This design was run with modified .lib files in place of the original ASAP7 PDK's. Gate delays, capacitances and power were changed (see the excerpt below), so these are not the results of the original ASAP7. The PDK's .lef, .gds and wire RC files are unchanged.

### src/rtl/ca_prng_if.sv
// Bus bundle for the cellular-automaton PRNG: byte-wide write port plus read-back and status.
interface ca_prng_if;
    logic [7:0] addr;
    logic       write_en;
    logic [7:0] din;
    logic [7:0] dout;
    logic       running;

    modport master (output addr, output write_en, output din, input dout, input running);
    modport slave  (input addr, input write_en, input din, output dout, output running);
endinterface

### src/rtl/ca_prng.sv
// Ring cellular-automaton PRNG with byte seed loading, run/step control and zero recovery.
// Optional zero-recovery counter readable at BASE_ADDR+2 when CA_PRNG_STATS_EN is defined.
module ca_prng #(
    parameter int          WIDTH     = 16,
    parameter logic [7:0]  RULE      = 8'd30,
    parameter logic [63:0] SEED      = 64'h0177,
    parameter int          OUT_LSB   = 2,
    parameter logic [7:0]  BASE_ADDR = 8'd17
) (
    input  logic     clk,
    input  logic     rst,
    ca_prng_if.slave bus
);
    localparam logic [WIDTH-1:0] SEED_W = SEED[WIDTH-1:0];

    if (WIDTH < 8 || WIDTH > 64)       begin : g_bad_width  $error("ca_prng: WIDTH out of range");   end
    if (OUT_LSB + 7 > WIDTH - 1)       begin : g_bad_window $error("ca_prng: output window too wide"); end
    if (SEED_W == '0)                  begin : g_bad_seed   $error("ca_prng: SEED must be non-zero"); end

    logic [WIDTH-1:0] q_q, q_d;
    logic [WIDTH-1:0] nxt;
    logic [WIDTH-1:0] shifted;
    logic             run_q, run_d;
    logic             step_q, step_d;
    logic             seed_wr, ctrl_wr, advance, recover;

    // Seed bytes shift in from the bottom; at WIDTH=8 the new byte replaces the whole state.
    if (WIDTH > 8) begin : g_shift_wide
        assign shifted = {q_q[WIDTH-9:0], bus.din};
    end else begin : g_shift_byte
        assign shifted = bus.din;
    end

    always_comb begin
        nxt = '0;
        for (int i = 0; i < WIDTH; i++) begin
            nxt[i] = RULE[{q_q[(i + WIDTH - 1) % WIDTH], q_q[i], q_q[(i + 1) % WIDTH]}];
        end
    end

    always_comb begin
        seed_wr = bus.write_en && (bus.addr == BASE_ADDR);
        ctrl_wr = bus.write_en && (bus.addr == BASE_ADDR + 8'd1);
        advance = run_q || step_q;
        recover = advance && !seed_wr && (q_q == '0);

        q_d = q_q;
        if (seed_wr) begin
            q_d = shifted;
        end else if (advance) begin
            q_d = recover ? SEED_W : nxt;
        end

        run_d  = run_q;
        step_d = 1'b0;
        if (ctrl_wr) begin
            run_d  = bus.din[0];
            step_d = bus.din[1];
        end
    end

    always_ff @(posedge clk or posedge rst) begin
        if (rst) begin
            q_q    <= SEED_W;
            run_q  <= 1'b1;
            step_q <= 1'b0;
        end else begin
            q_q    <= q_d;
            run_q  <= run_d;
            step_q <= step_d;
        end
    end

    assign bus.running = run_q;

`ifdef CA_PRNG_STATS_EN
    logic [7:0] cnt_q, cnt_d;

    always_comb begin
        cnt_d = cnt_q;
        if (recover && cnt_q != 8'hFF) begin
            cnt_d = cnt_q + 8'd1;
        end
    end

    always_ff @(posedge clk or posedge rst) begin
        if (rst) begin
            cnt_q <= 8'h00;
        end else begin
            cnt_q <= cnt_d;
        end
    end

    assign bus.dout = (bus.addr == BASE_ADDR + 8'd2) ? cnt_q : q_q[OUT_LSB+7:OUT_LSB];
`else
    assign bus.dout = q_q[OUT_LSB+7:OUT_LSB];
`endif
endmodule
### src/flat_wrapper.sv
// flat-port wrapper written by rule: the top's interface ports become plain ports
module ca_prng_flat 
#(
    parameter int          WIDTH     = 16,
    parameter logic [7:0]  RULE      = 8'd30,
    parameter logic [63:0] SEED      = 64'h0177,
    parameter int          OUT_LSB   = 2,
    parameter logic [7:0]  BASE_ADDR = 8'd17
)
  (clk, rst, bus_addr, bus_write_en, bus_din, bus_dout, bus_running);
  ca_prng_if bus_i ();
  input  logic clk;
  input  logic rst;
  input wire logic [$bits(bus_i.addr)-1:0] bus_addr;
  input wire logic [$bits(bus_i.write_en)-1:0] bus_write_en;
  input wire logic [$bits(bus_i.din)-1:0] bus_din;
  output wire logic [$bits(bus_i.dout)-1:0] bus_dout;
  output wire logic [$bits(bus_i.running)-1:0] bus_running;
  assign bus_i.addr = bus_addr;
  assign bus_i.write_en = bus_write_en;
  assign bus_i.din = bus_din;
  assign bus_dout = bus_i.dout;
  assign bus_running = bus_i.running;
  ca_prng #(.WIDTH(WIDTH), .RULE(RULE), .SEED(SEED), .OUT_LSB(OUT_LSB), .BASE_ADDR(BASE_ADDR)) u_core (.clk(clk), .rst(rst), .bus(bus_i));
endmodule
### config.mk
export PLATFORM = asap7
export DESIGN_NAME = ca_prng_flat
export DESIGN_NICKNAME = d
export VERILOG_FILES = /design/src/rtl/ca_prng_if.sv /design/src/rtl/ca_prng.sv /design/src/flat_wrapper.sv
export SDC_FILE = /design/constraint.sdc
export NUM_CORES = 1
export LEC_CHECK = 0
export BC_NLDM_LIB_FILES = /design/modified/asap7sc7p5t_AO_RVT_FF_nldm_211120.lib /design/modified/asap7sc7p5t_INVBUF_RVT_FF_nldm_220122.lib /design/modified/asap7sc7p5t_OA_RVT_FF_nldm_211120.lib /design/modified/asap7sc7p5t_SIMPLE_RVT_FF_nldm_211120.lib /design/modified/asap7sc7p5t_SEQ_RVT_FF_nldm_220123.lib
export BUFFER_PORTS_ARGS = -buffer_cell BUFx4_ASAP7_75t_R
export CORE_ASPECT_RATIO = 1.1
export CORE_MARGIN = 1.5
export CORE_UTILIZATION = 57
export CORNER = BC
export DETAILED_ROUTE_END_ITERATION = 7
export HOLD_SLACK_MARGIN = 10.0
export PLACE_DENSITY = 0.85
export SETUP_SLACK_MARGIN = 15.0
export SYNTH_ARGS = -nofsm -noshare
export SYNTH_HDL_FRONTEND = slang
export SYNTH_SLANG_ARGS = --single-unit
### constraint.sdc
# times in ps, capacitances in fF
create_clock -name clk -period 205 [get_ports clk]
set_input_delay 10.25 -clock clk [delete_from_list [all_inputs] [get_ports clk]]
set_output_delay 10.25 -clock clk [all_outputs]
set_load 3 [all_outputs]
### asap7_excerpts/config.mk
# Excerpt of asap7/config.mk
# The design's config.mk overrides what is set with ?=.
export DONT_USE_CELLS          = *x1p*_ASAP7* *xp*_ASAP7*
export DONT_USE_CELLS          += SDF* ICG*
export IO_PLACER_H             ?= M4
export IO_PLACER_V             ?= M5
export PLACE_DENSITY ?= 0.60
export MIN_ROUTING_LAYER       ?= M2
export MIN_CLK_ROUTING_LAYER   ?= M4
export MAX_ROUTING_LAYER       ?= M7
### asap7_excerpts/tech.lef
# Excerpt of asap7/lef/asap7_tech_1x_201209.lef
LAYER M2
  TYPE ROUTING ;
  DIRECTION HORIZONTAL ;
  WIDTH 0.018 ;
  PITCH 0.045 0.036 ;
END M2
LAYER M3
  TYPE ROUTING ;
  DIRECTION VERTICAL ;
  PITCH 0.036 ;
  WIDTH 0.018 ;
END M3
LAYER M4
  TYPE ROUTING ;
  DIRECTION HORIZONTAL ;
  PITCH 0.048 ;
  WIDTH 0.024 ;
END M4
LAYER M5
  TYPE ROUTING ;
  DIRECTION VERTICAL ;
  PITCH 0.048 ;
  WIDTH 0.024 ;
END M5
LAYER M6
  TYPE ROUTING ;
  DIRECTION HORIZONTAL ;
  PITCH 0.064 ;
  WIDTH 0.032 ;
END M6
LAYER M7
  TYPE ROUTING ;
  DIRECTION VERTICAL ;
  PITCH 0.064 ;
  WIDTH 0.032 ;
  TYPE ROUTING ;
  DIRECTION VERTICAL ;
END M7
# Excerpt of asap7/lef/asap7sc7p5t_28_R_1x_220121a.lef
SITE asap7sc7p5t
  CLASS CORE ;
  SIZE 0.054 BY 0.270 ;
END asap7sc7p5t
### asap7_excerpts/setRC.tcl
# Excerpt of asap7/setRC.tcl
# Resistance in kohm and capacitance in fF, per um of wire. Final timing uses extracted values instead.
set_layer_rc -layer M2 -resistance 4.62311E-02 -capacitance 1.84542E-01
set_layer_rc -layer M3 -resistance 3.63251E-02 -capacitance 1.53955E-01
set_layer_rc -layer M4 -resistance 2.03083E-02 -capacitance 1.89434E-01
set_layer_rc -layer M5 -resistance 1.93005E-02 -capacitance 1.71593E-01
set_layer_rc -layer M6 -resistance 1.18619E-02 -capacitance 1.76146E-01
set_layer_rc -layer M7 -resistance 1.25311E-02 -capacitance 1.47030E-01
set_wire_rc -signal -resistance 3.23151E-02 -capacitance 1.73323E-01
set_wire_rc -clock -resistance 5.13971E-02 -capacitance 1.44549E-01
### asap7_excerpts/modified/cells.lib
/* modified .lib (not the original values) */
/* An excerpt, not the whole library; the values are the modified ones that the flow read. Cells:
   for some kinds of gate, the type with the most instances after synthesis. It also covers part of
   the worst setup path after layout. Some of that path's arcs have their delay table, with only the
   index points near the path's slews and loads. Of an arc's conditions, only those that set its
   delay on the path are kept. The other tables are samples, cut to their first index points. Units
   and nominal conditions, the same in each file, are given once. Everything else is left out. */
/* /design/modified/asap7sc7p5t_AO_RVT_FF_nldm_211120.lib (modified) */
library (asap7sc7p5t_AO_RVT_FF_nldm_211120) {
  delay_model : table_lookup;
  capacitive_load_unit (1,ff);
  leakage_power_unit : "1pW";
  time_unit : "1ps";
  voltage_unit : "1V";
  input_threshold_pct_fall : 50;
  input_threshold_pct_rise : 50;
  nom_voltage : 0.77;
  output_threshold_pct_fall : 50;
  output_threshold_pct_rise : 50;
  slew_lower_threshold_pct_fall : 10;
  slew_lower_threshold_pct_rise : 10;
  slew_upper_threshold_pct_fall : 90;
  slew_upper_threshold_pct_rise : 90;
  lu_table_template (delay_template_7x7_x1) {
    variable_1 : input_net_transition;
    variable_2 : total_output_net_capacitance;
  }
  cell (AO21x1_ASAP7_75t_R) {
    area : 0.08748;
    leakage_power () {
      value : 56.5904;
    }
    pin (Y) {
      direction : output;
      function : "(A1 * A2) + (B)";
    }
    pin (A1) {
      direction : input;
      capacitance : 0.78121;
    }
    pin (A2) {
      direction : input;
      capacitance : 0.799058;
    }
    pin (B) {
      direction : input;
      capacitance : 0.799423;
    }
  }
  cell (AOI211x1_ASAP7_75t_R) {
    area : 0.17496;
    pin (Y) {
      direction : output;
      function : "(!A1 * !B * !C) + (!A2 * !B * !C)";
      timing () {
        related_pin : "A2";
        timing_sense : negative_unate;
        timing_type : combinational;
        cell_fall (delay_template_7x7_x1) {
          index_1 ("40, 80");
          index_2 ("0.72, 1.44");
          values ( \
            "21.8185, 25.9993", \
            "28.2239, 33.5647" \
          );
        }
      }
    }
    pin (A1) {
      direction : input;
      capacitance : 1.15387;
    }
    pin (A2) {
      direction : input;
      capacitance : 1.25622;
    }
    pin (B) {
      direction : input;
      capacitance : 1.22859;
    }
    pin (C) {
      direction : input;
      capacitance : 1.3352;
    }
  }
}
/* /design/modified/asap7sc7p5t_INVBUF_RVT_FF_nldm_220122.lib (modified) */
library (asap7sc7p5t_INVBUF_RVT_FF_nldm_211120) {
  lu_table_template (delay_template_7x7_x1) {
    variable_1 : input_net_transition;
    variable_2 : total_output_net_capacitance;
  }
  power_lut_template (power_template_7x7_x1) {
    variable_1 : input_transition_time;
    variable_2 : total_output_net_capacitance;
  }
  cell (BUFx2_ASAP7_75t_R) {
    area : 0.0729;
    leakage_power () {
      value : 48.708;
    }
    pin (Y) {
      direction : output;
      function : "A";
      timing () {
        related_pin : "A";
        timing_sense : positive_unate;
        timing_type : combinational;
        cell_rise (delay_template_7x7_x1) {
          index_1 ("5, 10, 20");
          index_2 ("1.44, 2.88, 5.76");
          values ( \
            "9.11143, 10.7535, 13.6653", \
            "10.2062, 11.8441, 14.7577", \
            "12.1465, 13.7741, 16.6803" \
          );
        }
      }
      internal_power () {
        related_pin : "A";
        rise_power (power_template_7x7_x1) {
          index_1 ("5, 10, 20");
          index_2 ("1.44, 2.88");
          values ( \
            "0.261356, 0.273283", \
            "0.253533, 0.263919", \
            "0.246891, 0.254147" \
          );
        }
      }
    }
    pin (A) {
      direction : input;
      capacitance : 0.69245;
    }
  }
  cell (INVx1_ASAP7_75t_R) {
    area : 0.04374;
    leakage_power () {
      value : 24.7883;
    }
    pin (Y) {
      direction : output;
      function : "!A";
      timing () {
        related_pin : "A";
        timing_sense : negative_unate;
        timing_type : combinational;
        cell_rise (delay_template_7x7_x1) {
          index_1 ("5, 10");
          index_2 ("0.72, 1.44");
          values ( \
            "5.19954, 7.1766", \
            "6.6792, 8.86013" \
          );
        }
      }
    }
    pin (A) {
      direction : input;
      capacitance : 0.902505;
    }
  }
}
/* /design/modified/asap7sc7p5t_OA_RVT_FF_nldm_211120.lib (modified) */
library (asap7sc7p5t_OA_RVT_FF_nldm_211120) {
  lu_table_template (delay_template_7x7_x1) {
    variable_1 : input_net_transition;
    variable_2 : total_output_net_capacitance;
  }
  cell (OAI22x1_ASAP7_75t_R) {
    area : 0.1458;
    leakage_power () {
      value : 57.6374;
    }
    pin (Y) {
      direction : output;
      function : "(!A1 * !A2) + (!B1 * !B2)";
      timing () {
        related_pin : "B2";
        timing_sense : negative_unate;
        timing_type : combinational;
        when : "(A1 * A2 * !B1)";
        cell_rise (delay_template_7x7_x1) {
          index_1 ("20, 40");
          index_2 ("0.72, 1.44, 2.88");
          values ( \
            "11.7769, 13.7122, 17.0118", \
            "15.2605, 17.7517, 22.0203" \
          );
        }
      }
    }
    pin (A1) {
      direction : input;
      capacitance : 1.3174;
    }
    pin (A2) {
      direction : input;
      capacitance : 1.46871;
    }
    pin (B1) {
      direction : input;
      capacitance : 1.21483;
    }
    pin (B2) {
      direction : input;
      capacitance : 1.37419;
    }
  }
}
/* /design/modified/asap7sc7p5t_SIMPLE_RVT_FF_nldm_211120.lib (modified) */
library (asap7sc7p5t_SIMPLE_RVT_FF_nldm_250407) {
  lu_table_template (delay_template_7x7) {
    variable_1 : input_net_transition;
    variable_2 : total_output_net_capacitance;
  }
  power_lut_template (power_template_7x7) {
    variable_1 : input_transition_time;
    variable_2 : total_output_net_capacitance;
  }
  cell (AND2x2_ASAP7_75t_R) {
    area : 0.08748;
    pin (Y) {
      direction : output;
      function : "(A * B)";
      timing () {
        related_pin : "A";
        timing_sense : positive_unate;
        timing_type : combinational;
        cell_rise (delay_template_7x7) {
          index_1 ("20, 40, 80");
          index_2 ("1.44, 2.88");
          values ( \
            "11.9954, 13.7349", \
            "13.7284, 15.5023", \
            "16.0666, 17.8979" \
          );
        }
      }
    }
    pin (A) {
      direction : input;
      capacitance : 0.825669;
    }
    pin (B) {
      direction : input;
      capacitance : 0.842436;
    }
  }
  cell (AND4x1_ASAP7_75t_R) {
    area : 0.10206;
    cell_leakage_power : 38.9434;
    leakage_power () {
      value : 38.9434;
    }
    pin (Y) {
      direction : output;
      function : "(A * B * C * D)";
      internal_power () {
        related_pin : "D";
        rise_power (power_template_7x7) {
          index_1 ("5, 10");
          index_2 ("0.72, 1.44");
          values ( \
            "0.440815, 0.449165", \
            "0.429485, 0.437676" \
          );
        }
      }
    }
    pin (A) {
      direction : input;
      capacitance : 0.960081;
    }
    pin (B) {
      direction : input;
      capacitance : 0.896234;
    }
    pin (C) {
      direction : input;
      capacitance : 0.893682;
    }
    pin (D) {
      direction : input;
      capacitance : 0.919882;
    }
  }
  cell (AND5x1_ASAP7_75t_R) {
    area : 0.11664;
    pin (Y) {
      direction : output;
      function : "(A * B * C * D * E)";
      timing () {
        related_pin : "E";
        timing_sense : positive_unate;
        timing_type : combinational;
        cell_rise (delay_template_7x7) {
          index_1 ("5, 10, 20");
          index_2 ("5.76, 11.52");
          values ( \
            "29.8479, 40.8279", \
            "30.2891, 41.2681", \
            "30.9874, 41.9659" \
          );
        }
      }
    }
    pin (A) {
      direction : input;
      capacitance : 0.82604;
    }
    pin (B) {
      direction : input;
      capacitance : 0.760717;
    }
    pin (C) {
      direction : input;
      capacitance : 0.758654;
    }
    pin (D) {
      direction : input;
      capacitance : 0.758184;
    }
    pin (E) {
      direction : input;
      capacitance : 0.818191;
    }
  }
  cell (NAND2x1_ASAP7_75t_R) {
    area : 0.08748;
    cell_leakage_power : 51.116;
    leakage_power () {
      value : 51.116;
    }
    pin (Y) {
      direction : output;
      function : "(!A) + (!B)";
      timing () {
        related_pin : "A";
        timing_sense : negative_unate;
        timing_type : combinational;
        cell_rise (delay_template_7x7) {
          index_1 ("5, 10, 20");
          index_2 ("0.72, 1.44");
          values ( \
            "4.88561, 6.14704", \
            "5.91821, 7.18717", \
            "7.74541, 9.25527" \
          );
        }
      }
    }
    pin (A) {
      direction : input;
      capacitance : 1.11135;
    }
    pin (B) {
      direction : input;
      capacitance : 1.11297;
    }
  }
  cell (NOR3x1_ASAP7_75t_R) {
    area : 0.16038;
    cell_leakage_power : 36.8499;
    leakage_power () {
      value : 36.8499;
    }
    pin (Y) {
      direction : output;
      function : "(!A * !B * !C)";
      timing () {
        related_pin : "A";
        timing_sense : negative_unate;
        timing_type : combinational;
        cell_rise (delay_template_7x7) {
          index_1 ("5, 10");
          index_2 ("0.72, 1.44, 2.88");
          values ( \
            "5.50124, 7.19383, 10.4478", \
            "6.61854, 8.3338, 11.5969" \
          );
        }
      }
    }
    pin (A) {
      direction : input;
      capacitance : 1.46393;
    }
    pin (B) {
      direction : input;
      capacitance : 1.42442;
    }
    pin (C) {
      direction : input;
      capacitance : 1.38434;
    }
  }
  cell (OR4x1_ASAP7_75t_R) {
    area : 0.10206;
    cell_leakage_power : 26.6331;
    leakage_power () {
      value : 26.6331;
    }
    pin (Y) {
      direction : output;
      function : "(A) + (B) + (C) + (D)";
      timing () {
        related_pin : "A";
        timing_sense : positive_unate;
        timing_type : combinational;
        cell_rise (delay_template_7x7) {
          index_1 ("5, 10");
          index_2 ("0.72, 1.44, 2.88");
          values ( \
            "9.56564, 11.5407, 15.2447", \
            "10.9324, 12.9098, 16.6247" \
          );
        }
      }
    }
    pin (A) {
      direction : input;
      capacitance : 0.676638;
    }
    pin (B) {
      direction : input;
      capacitance : 0.632054;
    }
    pin (C) {
      direction : input;
      capacitance : 0.630704;
    }
    pin (D) {
      direction : input;
      capacitance : 0.649356;
    }
  }
  cell (TIEHIx1_ASAP7_75t_R) {
    area : 0.04374;
    cell_leakage_power : 0.319993;
    leakage_power () {
      value : 0.319993;
    }
    pin (H) {
      direction : output;
      function : "1";
    }
  }
  cell (XNOR2x2_ASAP7_75t_R) {
    area : 0.16038;
    cell_leakage_power : 108.055;
    leakage_power () {
      value : 108.055;
    }
    pin (Y) {
      direction : output;
      function : "(A * B) + (!A * !B)";
      timing () {
        related_pin : "A";
        timing_sense : non_unate;
        timing_type : combinational;
        cell_rise (delay_template_7x7) {
          index_1 ("5, 10");
          index_2 ("1.44, 2.88");
          values ( \
            "15.1368, 16.792", \
            "15.9802, 17.6394" \
          );
        }
      }
    }
    pin (A) {
      direction : input;
      capacitance : 1.39609;
    }
    pin (B) {
      direction : input;
      capacitance : 1.3085;
    }
  }
}
/* /design/modified/asap7sc7p5t_SEQ_RVT_FF_nldm_220123.lib (modified) */
library (asap7sc7p5t_SEQ_RVT_FF_nldm_220123) {
  lu_table_template (delay_template_7x7) {
    variable_1 : input_net_transition;
    variable_2 : total_output_net_capacitance;
  }
  power_lut_template (passive_power_template_7x1) {
    variable_1 : input_transition_time;
  }
  cell (DFFASRHQNx1_ASAP7_75t_R) {
    area : 0.37908;
    leakage_power () {
      value : 80.0818;
    }
    pin (QN) {
      direction : output;
      function : "IQN";
      timing () {
        related_pin : "CLK";
        timing_sense : non_unate;
        timing_type : rising_edge;
        cell_rise (delay_template_7x7) {
          index_1 ("10, 20");
          index_2 ("2.88, 5.76");
          values ( \
            "48.7901, 58.6596", \
            "51.5519, 61.4245" \
          );
        }
      }
    }
    pin (CLK) {
      direction : input;
      capacitance : 0.523278;
      internal_power () {
        when : "(!D * !RESETN * !SETN * !QN)";
        rise_power (passive_power_template_7x1) {
          index_1 ("5, 10, 20");
          values ( \
            "0.404745, 0.398889, 0.393216" \
          );
        }
      }
    }
    pin (D) {
      direction : input;
      capacitance : 0.648366;
    }
    pin (RESETN) {
      direction : input;
      capacitance : 0.835025;
    }
    pin (SETN) {
      direction : input;
      capacitance : 1.21104;
    }
    ff (IQN,IQNN) {
      clear : "!SETN";
      clocked_on : "CLK";
      next_state : "!D";
      preset : "!RESETN";
    }
  }
}
(results with the modified .lib)
==> Use of the excerpt's cells after synthesis <==
{ "synth_cells_by_type": {"columns": ["cell_type", "n", "total_area_um2"], "rows": [
  ["INVx1", 24, 1.050],
  ["BUFx2", 21, 1.531],
  ["DFFASRHQNx1", 18, 6.823],
  ["AO21x1", 15, 1.312],
  ["AND4x1", 13, 1.327],
  ["AND2x2", 10, 0.875],
  ["AOI211x1", 7, 1.225],
  ["XNOR2x2", 7, 1.123],
  ["OAI22x1", 7, 1.021],
  ["NAND2x1", 3, 0.262],
  ["OR4x1", 2, 0.204],
  ["NOR3x1", 1, 0.160],
  ["AND5x1", 1, 0.117],
  ["TIEHIx1", 1, 0.044],
  ["types not in the excerpt (13)", 34, 4.214],
  ["all cells", 164, 21.287]
]} }

==> Worst setup path after layout, arc by arc <==
With extracted wires. A load is pins plus wire; the timer also models wire resistance, so a delay can differ from the table's value at that load.
{ "layout_path_start": {"kind": "register to register", "launch_clock_arrival_ps": 23.4} }
{ "layout_arcs": {"columns": ["cell_type", "pins", "edge_in_out", "wire_delay_in_ps", "in_slew_ps", "fanout", "output_load_fF", "cell_delay_ps"], "rows": [
  ["DFFASRHQNx1", "CLK to QN", "rise to rise", 0.0, 16.4, 6, 5.59, 59.6],
  ["AND2x2", "A to Y", "rise to rise", 0.4, 44.8, 2, 2.28, 15.0],
  ["AND5x1", "E to Y", "rise to rise", 0.2, 8.1, 7, 9.84, 37.2],
  ["AOI211x1", "A2 to Y", "rise to fall", 1.1, 47.5, 1, 1.40, 27.1],
  ["OAI22x1", "B2 to Y", "fall to rise", 0.1, 31.5, 1, 0.74, 13.8]
]} }
{ "layout_path_end": {"t_arrival_ps": 178.0, "required_time_ps": 214.6, "path_slack_ps": 36.6} }

(results with the modified .lib)
==> results_dict.tcl <==
set metrics [dict create \
    ir_drop_mv 24.25 \
    seq_area_frac_synth_pct 32.05 \
    endpoint_kind "register" \
    port_buffers 27 \
    clkPwrFrac_pct 5.8 \
    m3_length_um 256 \
    fp-row-count 23 \
    timing.setup.tns_ps 0 \
    hold_viol_final 0 \
    m4_length_um 53 \
    track_usage_pct 7.082 \
    worstSetupPathType "reg2reg" \
    path_clk_slew_ps 17 \
    finalSetupViolCount 0 \
    place.gp.congestion 0.4670 \
    ioPinCount 28 \
    crit_required_ps 215 \
    async_flop_share_pct 100.0 \
    num-nets-final 237 \
    wirelength_um 463 \
    combPwrFrac_pct 64.2 \
    grt_start_max_net_pins 26 \
    seqPwrFrac_pct 30.0 \
    powerDensity_mw_per_mm2 42550 \
    drc_errors 0 \
    cts_setup_buffers 0 \
    wl_per_cell_um 1.767 \
    drt-initial-drc-count 69 \
    dr_total_vias 1778 \
    internal-power_mw 0.7006 \
    cts_inserted_buffers 3 \
    synth.avg_cell_area_um2 0.1298 \
    die_h_um 9.409 \
    drive_gt1_share_pct 38.43 \
    dieArea_um2 83.04 \
    cts_tree "built" \
    place_ws_ps 41.01 \
    clock_tree.root_cell "BUFx2" \
    cts_resized 0 \
    period_needed_ps 168.4 \
    ys_seq_elements 18 \
    swShare_pct 38.08 \
    skew_ps 1.894 \
    synth_cells 164 \
    clk_latency_ps 24 \
    outcome "finished, final reports clean" \
    fin_ws_ps 36.61 \
    worstPathArrival_ps 178 \
    max_freq_mhz 5938 \
    p_switching_mw 0.4309 \
    hpwl_um 341.1 \
    clock_sinks 18 \
    h-tree-depth 1 \
    wl_m2_um 131 \
    ys.flop_type "DFFASRHQNx1" \
    slew_headroom_pct 71.88 \
    viasPerCell 6.786 \
    period_share_pct 82.14 \
    startpoint_type "register" \
    grt_pass1_wl_um 771 \
    synth_warnings 1 \
    final_cells 262 \
    worstMarginPinSlew_ps 89.99 \
    cap_violations 0 \
    grt-ovfl-total 0 \
    rsz0062_at_grt "no" \
    detail-route-antenna-nets 0 \
    initial_core_util_pct 59.33 \
    dp_cells 241 \
    antennaDiodeCount 0 \
    die_w_um 8.826 \
    core_area_um2 35.88 \
    synth_area_um2 21.29 \
    grt_pass1_vias 1705 \
    critPathMaxFanout 7 \
    hp-class "in2reg" \
    drtPass1Iterations 3 \
    slew_viol_final 0 \
    yosys.cell_types.count 27 \
    p_leak_nw 7.503 \
    area_delta_synth_final_pct 24.93 \
    postCtsHoldBufs 18 \
    cts_buffer_depth 2 \
]
## worst paths after layout
| check | start | endpoint | slack (ps) | cells past startpoint |
|---|---|---|---|---|
| worst min-delay path | bus_din[4] | u_core.q_q[4] | 12 | 5 |
| min in group asynchronous | rst | u_core.q_q[3] | 14 | 4 |
| worst max register to register | u_core.q_q[2] | u_core.q_q[0] | 37 | 4 |
| worst min register to register | u_core.q_q[0] | u_core.q_q[8] | 46 | 2 |
| max in group asynchronous | rst | u_core.bus.running | 139 | 5 |
| worst max-delay path | u_core.q_q[2] | u_core.q_q[0] | 37 | 4 |
## through the flow
| step | cell area [um^2] | util (%) | hold WS [ps] | power [mW] |
|---|---|---|---|---|
| after floorplan | 22.03 | - | 8.562 | 0.9579 |
| after global placement | 25.06 | 69.85 | 21.55 | 1.051 |
| after detailed placement | 25.06 | 69.85 | 21.55 | 1.059 |
| after CTS | 26.59 | 74.12 | 12.25 | 1.130 |
| after global routing | 26.59 | 74.12 | 12.44 | 1.161 |
| final | 26.59 | 74.12 | 12.09 | 1.132 |
## final cells by class
type,instances,area (um^2)
timing repair buffer,55,4.943
clock buffer,3,0.2187
tie,18,0.7873
multi-input combinational,98,11.43
fill,182,9.287
inverter,24,1.050
tap,46,1.341
sequential,18,6.823
## sequential cells by signal (all words and copies together), names as in the netlist
register	cells
u_core.q_q	16
u_core.bus.running	1
u_core.step_q	1
## Yosys cell counts (2+ instances only)
master / count / area share [%]
DFFASRHQNx1: 18 / 32
OAI22x1: 7 / 4.8
OR4x1: 2 / 0.96
AOI22x1: 5 / 3.4
AO32x1: 7 / 3.8
BUFx2: 21 / 7.2
AOI21x1: 7 / 3.8
AO21x1: 15 / 6.2
AO21x2: 2 / 0.96
INVx1: 24 / 4.9
AOI211x1: 7 / 5.8
OA21x2: 4 / 1.9
NAND2x1: 3 / 1.2
AND4x1: 13 / 6.2
XNOR2x2: 7 / 5.3
OAI21x1: 2 / 1.1
AND2x2: 10 / 4.1
## placed cells by master, fill, tap and decap left out, types with 5 or more instances in the layout
master	count
AOI21x1	7
AOI22x1	5
INVx1	24
AND2x2	10
AO32x1	7
OAI22x1	7
BUFx2	21
BUFx3	10
BUFx4	27
AND4x1	13
AOI211x1	7
AO21x1	15
TIEHIx1	18
XNOR2x2	7
DFFASRHQNx1	18
## cell families (layout without fill, tap and decap cells)
| logic type | Yosys count | in the layout | synth area share (%) |
|---|---|---|---|
| flops | 18 | 18 | 32.05 |
| simple gates | 33 | 33 | 15.34 |
| xor+xnor | 7 | 7 | 5.274 |
| compound gates | 58 | 58 | 33.08 |
| other cells | 1 | 18 | 0.2055 |
| buf+inv | 47 | 82 | 14.04 |
## worst max-delay path, stage by stage, from the launching register on
cell	delay, ps
DFFASRHQNx1	60
AND2x2	15
AND5x1	37
AOI211x1	27
OAI22x1	14
## per-layer routing
layer,part of all wire [%],vias to the layer above,track usage (%)
M3,55,145,15.70
M7,0,-,0
M5,4.8,0,2.079
M2,28,939,14.14
M1,-,663,-
M4,11,31,2.131
M6,0,0,0
## power groups by stage
| stage | combinational [mW] | sequential [mW] | clock (mW) |
|---|---|---|---|
| final | 0.726 | 0.340 | 0.0655 |
| after global routing | 0.747 | 0.344 | 0.0698 |
| after detailed placement | 0.714 | 0.344 | 0 |
| after CTS | 0.725 | 0.340 | 0.0652 |
| after global placement | 0.708 | 0.343 | 0 |
| after floorplan | 0.625 | 0.333 | 0 |
Power figures use the tool's default switching activity.
